==> src/rtl/vga_pixel_fetch.sv <==
// vga_pixel_fetch: prefetches framebuffer pixels into a small FIFO and hands
// one 12-bit RGB pixel per active-pixel request to the VGA timing stage.
// Credits (stored + in flight) bound the reads, so the FIFO cannot overflow
// whatever the memory latency is.
module vga_pixel_fetch #(
   parameter int H_ACTIVE   = 800,
   parameter int V_ACTIVE   = 600,
   parameter int ADDR_W     = 19,
   parameter int DATA_W     = 12,
   parameter int FIFO_DEPTH = 16
) (
   input  logic              MAX10_CLK1_50,
   input  logic              rst,
   input  logic              frame_start,
   input  logic              pix_req,
   output logic [DATA_W-1:0] pix_rgb,
   output logic              pix_valid,
   output logic              underflow,
   output logic              mem_rd,
   output logic [ADDR_W-1:0] mem_addr,
   input  logic              mem_ready,
   input  logic [DATA_W-1:0] mem_rdata,
   input  logic              mem_rvalid
);

   localparam int PTR_W  = $clog2(FIFO_DEPTH);
   localparam int CNT_W  = PTR_W + 1;
   // Stale reads can pile up if frame_start arrives repeatedly with reads in flight.
   localparam int DROP_W = CNT_W + 4;
   localparam logic [ADDR_W-1:0] LAST_ADDR = ADDR_W'(H_ACTIVE * V_ACTIVE - 1);
   localparam logic [CNT_W:0]    DEPTH_C   = (CNT_W+1)'(FIFO_DEPTH);

   typedef enum logic [1:0] {IDLE, FILL, DONE} state_t;

   state_t            state, state_nxt;
   logic [DATA_W-1:0] fifo_mem [FIFO_DEPTH];
   logic [PTR_W-1:0]  wr_ptr, rd_ptr;
   logic [CNT_W-1:0]  fifo_count;
   logic [CNT_W-1:0]  outstanding;
   logic [DROP_W-1:0] drop;
   logic [CNT_W:0]    occupancy;
   logic              accept;
   logic              ret_drop;
   logic              ret_push;
   logic              fifo_empty;
   logic              do_push;
   logic              do_pop;

   // Words stored plus words still owed by memory for the current frame.
   assign occupancy  = {1'b0, fifo_count} + {1'b0, outstanding};
   assign accept     = mem_rd & mem_ready;
   // Returns belonging to a flushed frame are consumed first; returns with no
   // credit at all are spurious and ignored.
   assign ret_drop   = mem_rvalid && (drop != '0);
   assign ret_push   = mem_rvalid && (drop == '0) && (outstanding != '0);
   assign fifo_empty = (fifo_count == '0);
   // frame_start flushes the FIFO, so it suppresses both push and pop.
   assign do_push    = ret_push && !frame_start;
   assign do_pop     = pix_req && !frame_start && !fifo_empty;

   // State register.
   // NOTE: sequential state uses non-blocking assignments so every register
   // samples pre-edge values regardless of block evaluation order.
   always_ff @(posedge MAX10_CLK1_50) begin
      if (rst) state <= IDLE;
      else     state <= state_nxt;
   end

   // Next-state and read-request decode.
   always_comb begin
      // NOTE: defaults first so every path assigns every output; no latches.
      state_nxt = state;
      mem_rd    = 1'b0;
      case (state)
         IDLE: ;
         FILL: begin
            mem_rd = (occupancy < DEPTH_C);
            if (mem_rd && mem_ready && (mem_addr == LAST_ADDR)) state_nxt = DONE;
         end
         DONE: ;
         default: state_nxt = IDLE;
      endcase
      if (frame_start) state_nxt = FILL;
   end

   // Read address and credit accounting.
   always_ff @(posedge MAX10_CLK1_50) begin
      if (rst) begin
         mem_addr    <= '0;
         outstanding <= '0;
         drop        <= '0;
      end else if (frame_start) begin
         mem_addr    <= '0;
         outstanding <= '0;
         // Everything still owed after this edge belongs to the old frame.
         drop        <= drop + DROP_W'(outstanding) + DROP_W'(accept)
                        - DROP_W'(ret_drop) - DROP_W'(ret_push);
      end else begin
         if (accept) mem_addr <= mem_addr + ADDR_W'(1);
         outstanding <= outstanding + CNT_W'(accept) - CNT_W'(ret_push);
         drop        <= drop - DROP_W'(ret_drop);
      end
   end

   // FIFO pointers and fill level.
   always_ff @(posedge MAX10_CLK1_50) begin
      if (rst || frame_start) begin
         wr_ptr     <= '0;
         rd_ptr     <= '0;
         fifo_count <= '0;
      end else begin
         if (do_push) wr_ptr <= wr_ptr + PTR_W'(1);
         if (do_pop)  rd_ptr <= rd_ptr + PTR_W'(1);
         fifo_count <= fifo_count + CNT_W'(do_push) - CNT_W'(do_pop);
      end
   end

   // FIFO storage.
   // NOTE: the data array has no reset; the pointers and count define which
   // words are meaningful, and leaving it unreset lets it map to block RAM.
   always_ff @(posedge MAX10_CLK1_50) begin
      if (do_push) fifo_mem[wr_ptr] <= mem_rdata;
   end

   // Pixel output stage, one cycle after pix_req.
   always_ff @(posedge MAX10_CLK1_50) begin
      if (rst) begin
         pix_rgb   <= '0;
         pix_valid <= 1'b0;
         underflow <= 1'b0;
      end else if (frame_start) begin
         pix_valid <= 1'b0;
         if (pix_req) pix_rgb <= '0;
      end else if (pix_req) begin
         if (!fifo_empty) begin
            pix_rgb   <= fifo_mem[rd_ptr];
            pix_valid <= 1'b1;
         end else begin
            pix_rgb   <= '0;
            pix_valid <= 1'b0;
            underflow <= 1'b1;
         end
      end else begin
         pix_valid <= 1'b0;
      end
   end

endmodule

==> config.mk <==
export PLATFORM = asap7
export DESIGN_NAME = vga_pixel_fetch
export DESIGN_NICKNAME = d
export VERILOG_FILES = /design/src/rtl/vga_pixel_fetch.sv
export SDC_FILE = /design/constraint.sdc
export NUM_CORES = 1
export LEC_CHECK = 0
export ABC_AREA = 1
export CORE_ASPECT_RATIO = 0.5
export CORE_UTILIZATION = 40
export CORNER = BC
export CTS_CLUSTER_SIZE = 40
export DETAILED_ROUTE_END_ITERATION = 8
export DONT_BUFFER_PORTS = 1
export SLEW_MARGIN = 15
export SYNTH_ARGS = -nofsm -noshare
export SYNTH_HDL_FRONTEND = slang
export SYNTH_SLANG_ARGS = --single-unit
==> constraint.sdc <==
# times in ps, capacitances in fF
create_clock -name MAX10_CLK1_50 -period 420 [get_ports MAX10_CLK1_50]
set_clock_uncertainty 5 [all_clocks]
set_input_delay 63 -clock MAX10_CLK1_50 [delete_from_list [all_inputs] [get_ports MAX10_CLK1_50]]
set_output_delay 63 -clock MAX10_CLK1_50 [all_outputs]
set_load 3 [all_outputs]
# Word level (Yosys, flattened, before mapping)
# Memories as Yosys holds them, arrays and structs flattened. A register that Yosys moved wholly into a read port is not among the register bits.
# Index checks and enable logic that the tools add are counted.
[word_totals]
reg_bits = 62
ramBits = 192
out_inout_bits = 34
n_memories = 1
[classes]
add_sub_neg = 13
order_cmp = 1
n_eq_ne = 6
muxes = 14
n_bitwise = 4
n_reduce_logical = 22
[memory_table]
columns = ["name", "words", "word_bits", "read_ports", "rd_clocked_by_memory_dff", "wr", "line_no", "text"]
rows = [
  ["fifo_mem", 16, 12, 1, 1, 1, "36", "logic [DATA_W-1:0] fifo_mem [FIFO_DEPTH];"],
]
[ops]
columns = ["operator", "n"]
rows = [
  ["$mux W12", 4],
  ["$sub A9 B1 Y9", 3],
  ["$add A19 B1 Y19 const B", 1],
  ["$eq A19 B19 Y1 const B", 1],
  ["$add A5 B1 Y5", 2],
  ["$sub A5 B1 Y5", 2],
  ["$add A9 B1 Y9", 1],
  ["$add A9 B5 Y9", 1],
  ["$logic_not A9 Y1", 1],
  ["$mux W9", 1],
  ["$reduce_bool A9 Y1", 1],
  ["$add A4 B1 Y4 const B", 2],
  ["$logic_and A1 B1 Y1", 8],
  ["$mux W4", 2],
  ["$add A5 B5 Y6", 1],
  ["$lt A6 B5 Y1 const B", 1],
  ["$logic_not A5 Y1", 1],
  ["$mux W1", 5],
  ["$reduce_bool A5 Y1", 1],
  ["$pmux W2 S2", 1],
  ["$reduce_and A2 Y1", 2],
  ["$reduce_or A2 Y1", 2],
  ["$ne A3 B3 Y1 const B", 1],
  ["$not A1 Y1", 3],
  ["other kinds (11)", 12],
]

# Longest topological paths before layout
# Gate-level depths: netlist of run 1.
[logic_depth]
word_depth = 8
mapped_depth = 17

# Least setup slack after synthesis of run 1
# Ideal clock, no wire load.
[synth_timing]
path_type = "register to register"
from = "register drop[1]"
to = "register drop[7]"
arrival_time_ps = 344.6
setup_slack_ps = 55.4
stages_incl_launch_ff = 18
n_path_buf = 0
synth_period_minus_slack_ps = 364.6
cell_sequence = "DFFHQNx1 > AND2x2 > INVx1 > NOR2x1 > AOI21x1 > NOR2x1 > XOR2x2 > FAx1 > AO32x1 > FAx1 > INVx1 > FAx1 > INVx1 > AOI21x1 > OAI21x1 > NAND2x1 > XOR2x2 > OA21x2"
[synth_via]
elab_chain_len = 5
[synth_rtl]
columns = ["item", "line_no", "text"]
rows = [
  ["from (decl)", "40", "logic [DROP_W-1:0] drop;"],
  ["from (signal assigned)", "96", "drop <= drop + DROP_W'(outstanding) + DROP_W'(accept)"],
  ["from (signal assigned)", "101", "drop <= drop - DROP_W'(ret_drop);"],
  ["$add A9 B5 Y9 (tied with other cells)", "96", ""],
  ["$add A9 B1 Y9 (tied with other cells)", "96", ""],
  ["$sub A9 B1 Y9 / $logic_and A1 B1 Y1 (equally long branches)", "97, 55", ""],
  ["$sub A9 B1 Y9", "97", "- DROP_W'(ret_drop) - DROP_W'(ret_push);"],
  ["$mux W9 (*)", "92", "end else if (frame_start) begin"],
]
# Every way passes the cells marked *; elsewhere a longest branch is shown, timed or not.
# A chain may end at the register's enable or synchronous reset.

# Worst setup path after layout of run 1
# Ends and elaborated chain as after synthesis.

==> flow_summary.json, run 1 <==
{
  "final_area_um2": 187,
  "htree_num_levels": 1,
  "postCtsSetupBuffers": 0,
  "power_frac_clock_pct": 31.4,
  "rr_startpoint": "drop[1]",
  "avgSynthCellArea_um2": 0.129,
  "place_area_um2": 180,
  "synth_nets": 1461,
  "crit_type": "flop to flop",
  "worstPathRequired_ps": 472,
  "yosysSeqAreaShare_pct": 40.6,
  "synth-seq-cells": 258,
  "die_area_um2": 558,
  "ant_nets": 0,
  "antenna_cells": 0,
  "viasPerCell": 7.86,
  "grt_pass1_wl_um": 5830,
  "r2r-end": "drop[7]",
  "cts_made_buffers": 15,
  "wl_per_cell_um": 2.44,
  "fillers": 2094,
  "area_growth_syn_to_layout_pct": 1.14,
  "seq_area_um2": 75.2,
  "grt_setup_unrepaired": "no",
  "yosysTopAreaCellShare_pct": 40.6,
  "hp-class": "primary input to flop",
  "hold_slack_ps": 5.06,
  "clkTransAtPathRegs_ps": 18,
  "die_y_um": 17.2,
  "synthTopCellsByArea": "DFFHQNx1 (41%), AO21x1 (18%), NOR2x1 (11%), AO21x2 (4.4%), XOR2x2 (2.7%)",
  "synthFlopType": "DFFHQNx1",
  "swShare_pct": 28.2,
  "multiInputGateArea_um2": 94.9,
  "cts_buffer_depth": 3,
  "start_util_pct": 40.3,
  "vias": 12100,
  "critPathLaunch": "drop[1]",
  "power_density_nw_per_um2": 11600,
  "ys_types": 41,
  "status": "finished, final reports clean",
  "gp_congestion": 0.547,
  "cts_sinks": 258,
  "crit_end": "drop[7]",
  "slew_headroom_pct": 42.7,
  "endpoint_kind": "flop",
  "drc_errors": 0,
  "worst_pin_slew_ps": 183,
  "crit_path_start_kind": "flop",
  "grt_remaining_overflow": 0,
  "critical_path.max_fanout": 5,
  "timing.fmax_ghz": 2.65,
  "seqPwrFrac_pct": 46.6,
  "drive_gt1_share_pct": 18.0,
  "slew_viol_final": 0,
  "yosysMostFrequentCell": "AO21x1",
  "synthCells": 1438,
  "cap_violations": 0,
  "io_pins": 52,
  "p_int_mw": 1.56,
  "first_pass_iters": 4,
  "grt_max_degree": 61,
  "nNetsFinal": 1411,
  "finalCritPeriodShare_pct": 89.9,
  "p_switching_mw": 0.612,
  "die_x_um": 32.4,
  "combPwrFrac_pct": 22.0,
  "hold_viol": 0,
  "syn_area_um2": 185,
  "ir_worst_vdd_v": 0.00513,
  "cts_tree": "built",
  "grt_usage_pct": 8.03,
  "setup_violations": 0,
  "yosys_warnings": 1,
  "setup_tns_ps": 0,
  "leakage_nw": 128,
  "postRouteWirelength_um": 3740,
  "r2r_slack_ps": 42,
  "grt_pass1_vias": 11000,
  "dp_hpwl_um": 2300,
  "portBuffers": 0,
  "insertion_delay_ps": 68,
  "synth_common_cells": "AO21x1 (391), DFFHQNx1 (258), NOR2x1 (237)",
  "synth_top_cell_by_area": "DFFHQNx1",
  "rows": 56,
  "cts_root_buf": "BUFx8",
  "dr.first_iter.drc_count": 285,
  "r2r_cells": 17,
  "fin_crit_ps": 378,
  "async_flop_share_pct": 0,
  "core-area_um2": 459,
  "arrival_ps": 430
}
-- worst min path at each step --
stage / slack, ps / from / depth (start not counted) / end
6_report: 5 / frame_start / 2 / state[0]
3_5_place_dp: 41 / rd_ptr[3] / 1 / rd_ptr[3]
4_1_cts: 3 / frame_start / 2 / drop[4]
2_1_floorplan: 39 / rd_ptr[2] / 2 / flop
3_3_place_gp: 41 / rd_ptr[2] / 2 / flop
5_1_grt: 4 / frame_start / 2 / state[0]
-- cells in the final DEF (no fill, tap or decap), types with 13 or more instances in the layout --
master	n
XOR2x2	31
AND2x2	30
INVx1	78
AO21x2	80
NOR2x1	237
AND3x1	37
DFFHQNx1	257
AO21x1	391
BUFx3	21
AOI21x1	30
NAND2x1	52
BUFx2	23
AO32x1	13
OA21x2	20
-- metrics by stage --
stage	power [mW]	util (%)	instances	worst slack, ps
2_1_floorplan	1.48	-	1438	55.4
3_3_place_gp	1.50	39.2	1491	43.8
3_5_place_dp	1.50	39.2	1491	39.5
4_1_cts	2.18	40.8	1535	42.6
5_1_grt	2.23	40.8	1535	33.5
6_report	2.17	40.8	1535	42.4
-- critical path, cell delays in order (launching register included) --
cell,delay (ps)
DFFHQNx1,51
AND2x2,24
INVx1,7
NOR2x1,11
AOI21x1,17
NOR2x1,11
XOR2x2,25
FAx1,38
AO32x1,29
FAx1,23
INVx1,20
FAx1,21
INVx1,16
AOI21x1,14
OAI21x1,9
NAND2x1,9
XOR2x2,24
OA21x2,14
-- cell type report --
type                    count  area share (%)
clock buffers              19            2.66
clock inverters             4           0.374
inverters                  84            2.01
multi-input cells         986            50.7
flip-flops and latches    258            40.2
well taps                 141            2.20
repair buffers             43            1.88
-- what timing repair did --
action	in CTS	in global routing
hold endpoints to repair	193	0
resized for setup	0	0
hold buffers	21	0
-- per-layer routing --
layer,global-route usage [%],wire [um],part of all wire [%]
M7,0,0,0
M6,0,0,0
M5,1.25,83,2.2
M4,2.01,312,8.3
M3,16.2,1760,47
M2,19.6,1580,42
-- cell families (layout without fill, tap and decap cells) --
logic type / count (synthesis) / count (layout) / share of synthesized area [%]
AO/OA/AOI/OAI: 556 / 556 / 28.3
XOR/XNOR: 32 / 32 / 2.77
adder cells (fa/ha/maj): 6 / 6 / 0.622
buffers and inverters: 194 / 150 / 8.09
flip-flops: 258 / 258 / 40.6
AND/OR/NAND/NOR: 392 / 392 / 19.6
-- state kept, by name, summed over array words and instances, names as in the netlist, named ones only --
signal       count
rd_ptr           4
drop             9
fifo_mem       192
wr_ptr           4
mem_addr        19
underflow        1
pix_valid        1
fifo_count       5
state            2
pix_rgb         12
outstanding      5
-- power groups by stage --
stage,Combinational [mW],Sequential [mW],Clock [mW]
floorplan,0.437,1.04,0
global placement,0.457,1.04,0
detailed placement,0.459,1.05,0
CTS,0.479,1.01,0.690
global route,0.499,1.01,0.716
finish,0.477,1.01,0.682
Power figures use the tool's default switching activity.
==> inputs of run 2 (changes only) <==
--- a/config.mk
+++ b/config.mk
@@ -7,6 +7,7 @@
 export LEC_CHECK = 0
 export ABC_AREA = 1
 export CORE_ASPECT_RATIO = 0.5
+export CORE_MARGIN = 3
 export CORE_UTILIZATION = 40
 export CORNER = BC
 export CTS_CLUSTER_SIZE = 40
==> flow_summary.json, run 2 (synthesis gave the netlist of run 1 again) <==
{
  "status": "finished, final reports clean",
  "drive_gt1_share_pct": 18.9,
  "top_register": "fifo_mem",
  "vias": 12200,
  "endpoint_kind": "flop",
  "power_density_nw_per_um2": 11800,
  "cts_buffer_depth": 3,
  "gp_congestion": 0.542,
  "drc_errors": 0,
  "area_growth_syn_to_layout_pct": 1.89,
  "setup_tns_ps": 0,
  "portBuffers": 0,
  "viasPerCell": 7.92,
  "grt_remaining_overflow": 0,
  "nNetsFinal": 1424,
  "power_frac_clock_pct": 32.7,
  "hold_viol": 0,
  "power_mw": 2.22,
  "finalCritPeriodShare_pct": 91.2,
  "final_common_cell": "AO21x1",
  "swShare_pct": 27.4,
  "setup_ws_ps": 37.1,
  "largest_reg_flops": 192,
  "grt_max_degree": 97,
  "min_from": "mem_rdata[4]",
  "wl_per_cell_um": 2.70,
  "die_y_um": 21.2,
  "r2r_slack_ps": 37,
  "crit_type": "flop to flop",
  "insertion_delay_ps": 66,
  "critical_path.max_fanout": 5,
  "r2r_cells": 17,
  "cap_violations": 0,
  "grt_pass1_wl_um": 6160,
  "ant_nets": 0,
  "seqPwrFrac_pct": 45.5,
  "grt_setup_unrepaired": "no",
  "p_int_mw": 1.62,
  "crit_path_start_kind": "flop",
  "crit_chain": "AND2x2 > INVx1 > NOR2x1 > AOI21x1 > NOR2x1 > XOR2x2 > FAx1 > AO32x1 > FAx1 > INVx1 > FAx1 > INVx1 > AOI21x1 > OAI21x1 > NAND2x1 > XOR2x2 > OA21x2",
  "worst_pin_slew_ps": 272,
  "start_util_pct": 41.1,
  "worstPathRequired_ps": 471,
  "core-area_um2": 451,
  "dpl_worst_slack_ps": 34.4,
  "ctsResizeCount": 0,
  "cts_made_buffers": 14,
  "whs_endpoint": "fifo_mem[13][4]",
  "slew_headroom_pct": 15.1,
  "io_pins": 52,
  "hp-class": "primary input to flop",
  "cts_root_buf": "BUFx8",
  "max_stage_delay_ps": 52,
  "slowest_stage": "DFFHQNx1",
  "rows": 55,
  "fin_crit_ps": 383,
  "p_switching_mw": 0.609,
  "htree_num_levels": 1,
  "arrival_ps": 434,
  "fillers": 2151,
  "top_regs": "fifo_mem: 192 flops, mem_addr: 19 flops, pix_rgb: 12 flops",
  "dp_hpwl_um": 2510,
  "final_cell_mix": "AO21x1 (391), DFFHQNx1 (257), NOR2x1 (237), AO21x2 (80), INVx1 (78)",
  "min_delay_path_depth": 1,
  "die_x_um": 36.4,
  "timing.fmax_ghz": 2.61,
  "grt_pass1_vias": 11000,
  "combPwrFrac_pct": 21.8,
  "postRouteWirelength_um": 4180,
  "clkTransAtPathRegs_ps": 14,
  "leakage_nw": 129,
  "fin_util_pct": 41.8,
  "r2r-end": "drop[7]",
  "slew_viol_final": 0,
  "die_area_um2": 772,
  "ir_worst_vdd_v": 0.00367,
  "cts_tree": "built",
  "dr.first_iter.drc_count": 244,
  "cts_sinks": 258,
  "antenna_cells": 0,
  "rr_startpoint": "drop[1]",
  "grt_usage_pct": 6.18,
  "first_pass_iters": 4,
  "setup_violations": 0
}
run 2: how the worst max path moves through the flow:
stage	startpoint	end	slack, ps	cells past startpoint
6_report	drop[1]	drop[7]	37	17
5_1_grt	drop[1]	drop[7]	22	17
4_1_cts	drop[1]	drop[7]	37	17
3_5_place_dp	drop[1]	drop[7]	34	17
3_3_place_gp	drop[1]	drop[7]	42	17
2_1_floorplan	drop[1]	drop[7]	55	17
run 2: routing by layer:
metal  routed length, um  track usage [%]  up-vias
M7                     0                0        -
M6                     0                0        0
M5                    84            0.778        0
M4                   380             1.78       72
M3                  1970             12.3      626
M2                  1750             15.1     6829
M1                     -                -     4719
run 2: what timing repair did:
item,in CTS,in global routing
hold endpoints to repair,122,6
hold buffers,26,8
setup buffers,0,0
run 2: final cells by class:
class | instances | area [um^2] | area share [%]
Multi-Input combinational cell | 986 | 94.9 | 50.3
Sequential cell | 258 | 75.2 | 39.9
Clock buffer | 22 | 5.89 | 3.12
Timing Repair Buffer | 57 | 4.61 | 2.44
Tap cell | 138 | 4.02 | 2.13
Inverter | 84 | 3.76 | 1.99
Clock inverter | 2 | 0.175 | 0.0928
run 2: per-stage QoR:
| stage | hold WS (ps) | instances | cell area, um^2 |
|---|---|---|---|
| 2_1_floorplan | 39.0 | 1438 | 185 |
| 3_3_place_gp | 40.3 | 1489 | 180 |
| 3_5_place_dp | 41.1 | 1489 | 180 |
| 4_1_cts | 0.00930 | 1539 | 188 |
| 5_1_grt | 0.515 | 1547 | 189 |
| 6_report | 4.30 | 1547 | 189 |
run 2: power by group through the flow:
stage | combinational (mW) | sequential (mW) | clock, mW
3_3_place_gp | 0.460 | 1.04 | 0
6_report | 0.485 | 1.01 | 0.729
5_1_grt | 0.507 | 1.01 | 0.760
3_5_place_dp | 0.463 | 1.05 | 0
4_1_cts | 0.481 | 1.01 | 0.733
2_1_floorplan | 0.437 | 1.04 | 0
run 2: critical path: cells and delay by family, from the launching register on:
family	cells	cell delay, ps
DFF	1	52
buffers and inverters	3	43
and+or+nand+nor	4	56
AOI/OAI and AO/OA	5	86
adders and majority gates	3	82
xor gates and xnor gates	2	49
==> inputs of run 3 (changes only) <==
==> constraint.sdc (replaced) <==
# times in ps, capacitances in fF
create_clock -name MAX10_CLK1_50 -period 420 [get_ports MAX10_CLK1_50]
set_clock_uncertainty 5 [all_clocks]
set_input_delay 84 -clock MAX10_CLK1_50 [delete_from_list [all_inputs] [get_ports MAX10_CLK1_50]]
set_output_delay 84 -clock MAX10_CLK1_50 [all_outputs]
set_load 3 [all_outputs]
==> flow_summary.json, run 3 (synthesis gave the netlist of run 1 again) <==
{
  "dp_hpwl_um": 2490,
  "drive_gt1_share_pct": 16.9,
  "setup_violations": 0,
  "grt_pass1_wl_um": 5840,
  "max_stage_delay_ps": 51,
  "nNetsFinal": 1390,
  "vias": 11800,
  "top_regs": "fifo_mem: 192 flops, mem_addr: 19 flops, pix_rgb: 12 flops",
  "portBuffers": 0,
  "cts_tree": "built",
  "ir_worst_vdd_v": 0.00364,
  "wl_per_cell_um": 2.54,
  "area_growth_syn_to_layout_pct": 0.189,
  "fillers": 2097,
  "hold_buffers": 0,
  "worstPathRequired_ps": 472,
  "grt_setup_unrepaired": "no",
  "m4_length_um": 317,
  "cts_sinks": 258,
  "largest_reg_flops": 192,
  "critical_path.max_fanout": 5,
  "crit_type": "flop to flop",
  "wl_m3_um": 1850,
  "clkTransAtPathRegs_ps": 18,
  "dr.max_layer_used": "M5",
  "ctsResizeCount": 0,
  "fin_crit_ps": 377,
  "cts_root_buf": "BUFx8",
  "hold_viol": 0,
  "slew_headroom_pct": 40.5,
  "power_density_nw_per_um2": 11500,
  "arrival_ps": 429,
  "die_y_um": 21.2,
  "viasPerCell": 7.81,
  "dr.first_iter.drc_count": 316,
  "first_pass_iters": 4,
  "leakage_nw": 127,
  "die_area_um2": 772,
  "drc_errors": 0,
  "crit_path_start_kind": "flop",
  "gp_congestion": 0.538,
  "rows": 55,
  "cts_made_buffers": 14,
  "wl_m2_um": 1590,
  "slowest_stage": "DFFHQNx1",
  "io_pins": 52,
  "antenna_cells": 0,
  "grt_remaining_overflow": 0,
  "insertion_delay_ps": 65,
  "final_common_cell": "AO21x1",
  "finalCritPeriodShare_pct": 89.7,
  "postRouteWirelength_um": 3840,
  "hold_slack_ps": 7.37,
  "cap_violations": 0,
  "die_x_um": 36.4,
  "start_util_pct": 41.1,
  "core-area_um2": 451,
  "top_register": "fifo_mem",
  "htree_num_levels": 1,
  "status": "finished, final reports clean",
  "fin_util_pct": 41.1,
  "final_cell_mix": "AO21x1 (391), DFFHQNx1 (257), NOR2x1 (237), AO21x2 (80), INVx1 (78)",
  "slew_viol_final": 0,
  "grt_pass1_vias": 10700,
  "cts_buffer_depth": 3,
  "postCtsSetupBuffers": 0,
  "endpoint_kind": "flop",
  "crit_chain": "AND2x2 > INVx1 > NOR2x1 > AOI21x1 > NOR2x1 > XOR2x2 > FAx1 > AO32x1 > FAx1 > INVx1 > FAx1 > INVx1 > AOI21x1 > OAI21x1 > NAND2x1 > XOR2x2 > OA21x2",
  "grt_max_degree": 97,
  "hp-class": "primary input to flop",
  "grt_usage_pct": 5.76,
  "timing.fmax_ghz": 2.65,
  "worst_pin_slew_ps": 190,
  "ant_nets": 0,
  "setup_tns_ps": 0
}
run 3: changes by cell type in the layout (fill, tap and decap cells not counted), sizes merged:
cell,before,now
BUF,79,44
INV,86,87
run 3: metrics by stage:
stage               worst slack [ps]  area [um^2]  power (mW)  cells
floorplan                       46.2          185        1.48   1438
global placement                35.7          180        1.50   1489
finish                          43.1          185        2.14   1513
detailed placement              30.3          180        1.51   1489
global route                    26.7          185        2.19   1513
CTS                             42.9          185        2.15   1513
run 3: worst max-delay path, delay by kind of cell, from the launching register on:
family / cells / cell delay (ps)
AO/OA/AOI/OAI: 5 / 85
adder cells (fa/ha/maj): 3 / 80
AND/OR/NAND/NOR: 4 / 56
flip-flops: 1 / 51
XOR/XNOR: 2 / 50
buffers and inverters: 3 / 41
run 3: final cells by class:
| class | count | area [um^2] | area share, % |
|---|---|---|---|
| clock inverters | 3 | 0.219 | 0.118 |
| repair buffers | 23 | 2.13 | 1.15 |
| well taps | 138 | 4.02 | 2.17 |
| clock buffers | 21 | 5.18 | 2.79 |
| inverters | 84 | 3.76 | 2.03 |
| multi-input cells | 986 | 94.9 | 51.2 |
| flip-flops and latches | 258 | 75.2 | 40.6 |
run 3: final timing paths:
check             cells after the start  slack (ps)      start      end
setup / recovery                     17          43    drop[1]  drop[7]
hold / removal                        1           7        rst  drop[8]
setup reg to reg                     17          43    drop[1]  drop[7]
hold reg to reg                       2          37  rd_ptr[2]     flop
run 3: per-layer routing:
metal | GRT usage (%) | vias up
M5 | 0.778 | 0
M4 | 1.76 | 74
M2 | 13.3 | 6574
M7 | 0 | -
M6 | 0 | 0
M3 | 11.9 | 519
M1 | - | 4651
run 3: where the power goes:
group	internal (mW)	switching (mW)
clock network	0.343	0.323
registers	0.980	0.0313
logic	0.232	0.231
total	1.56	0.586
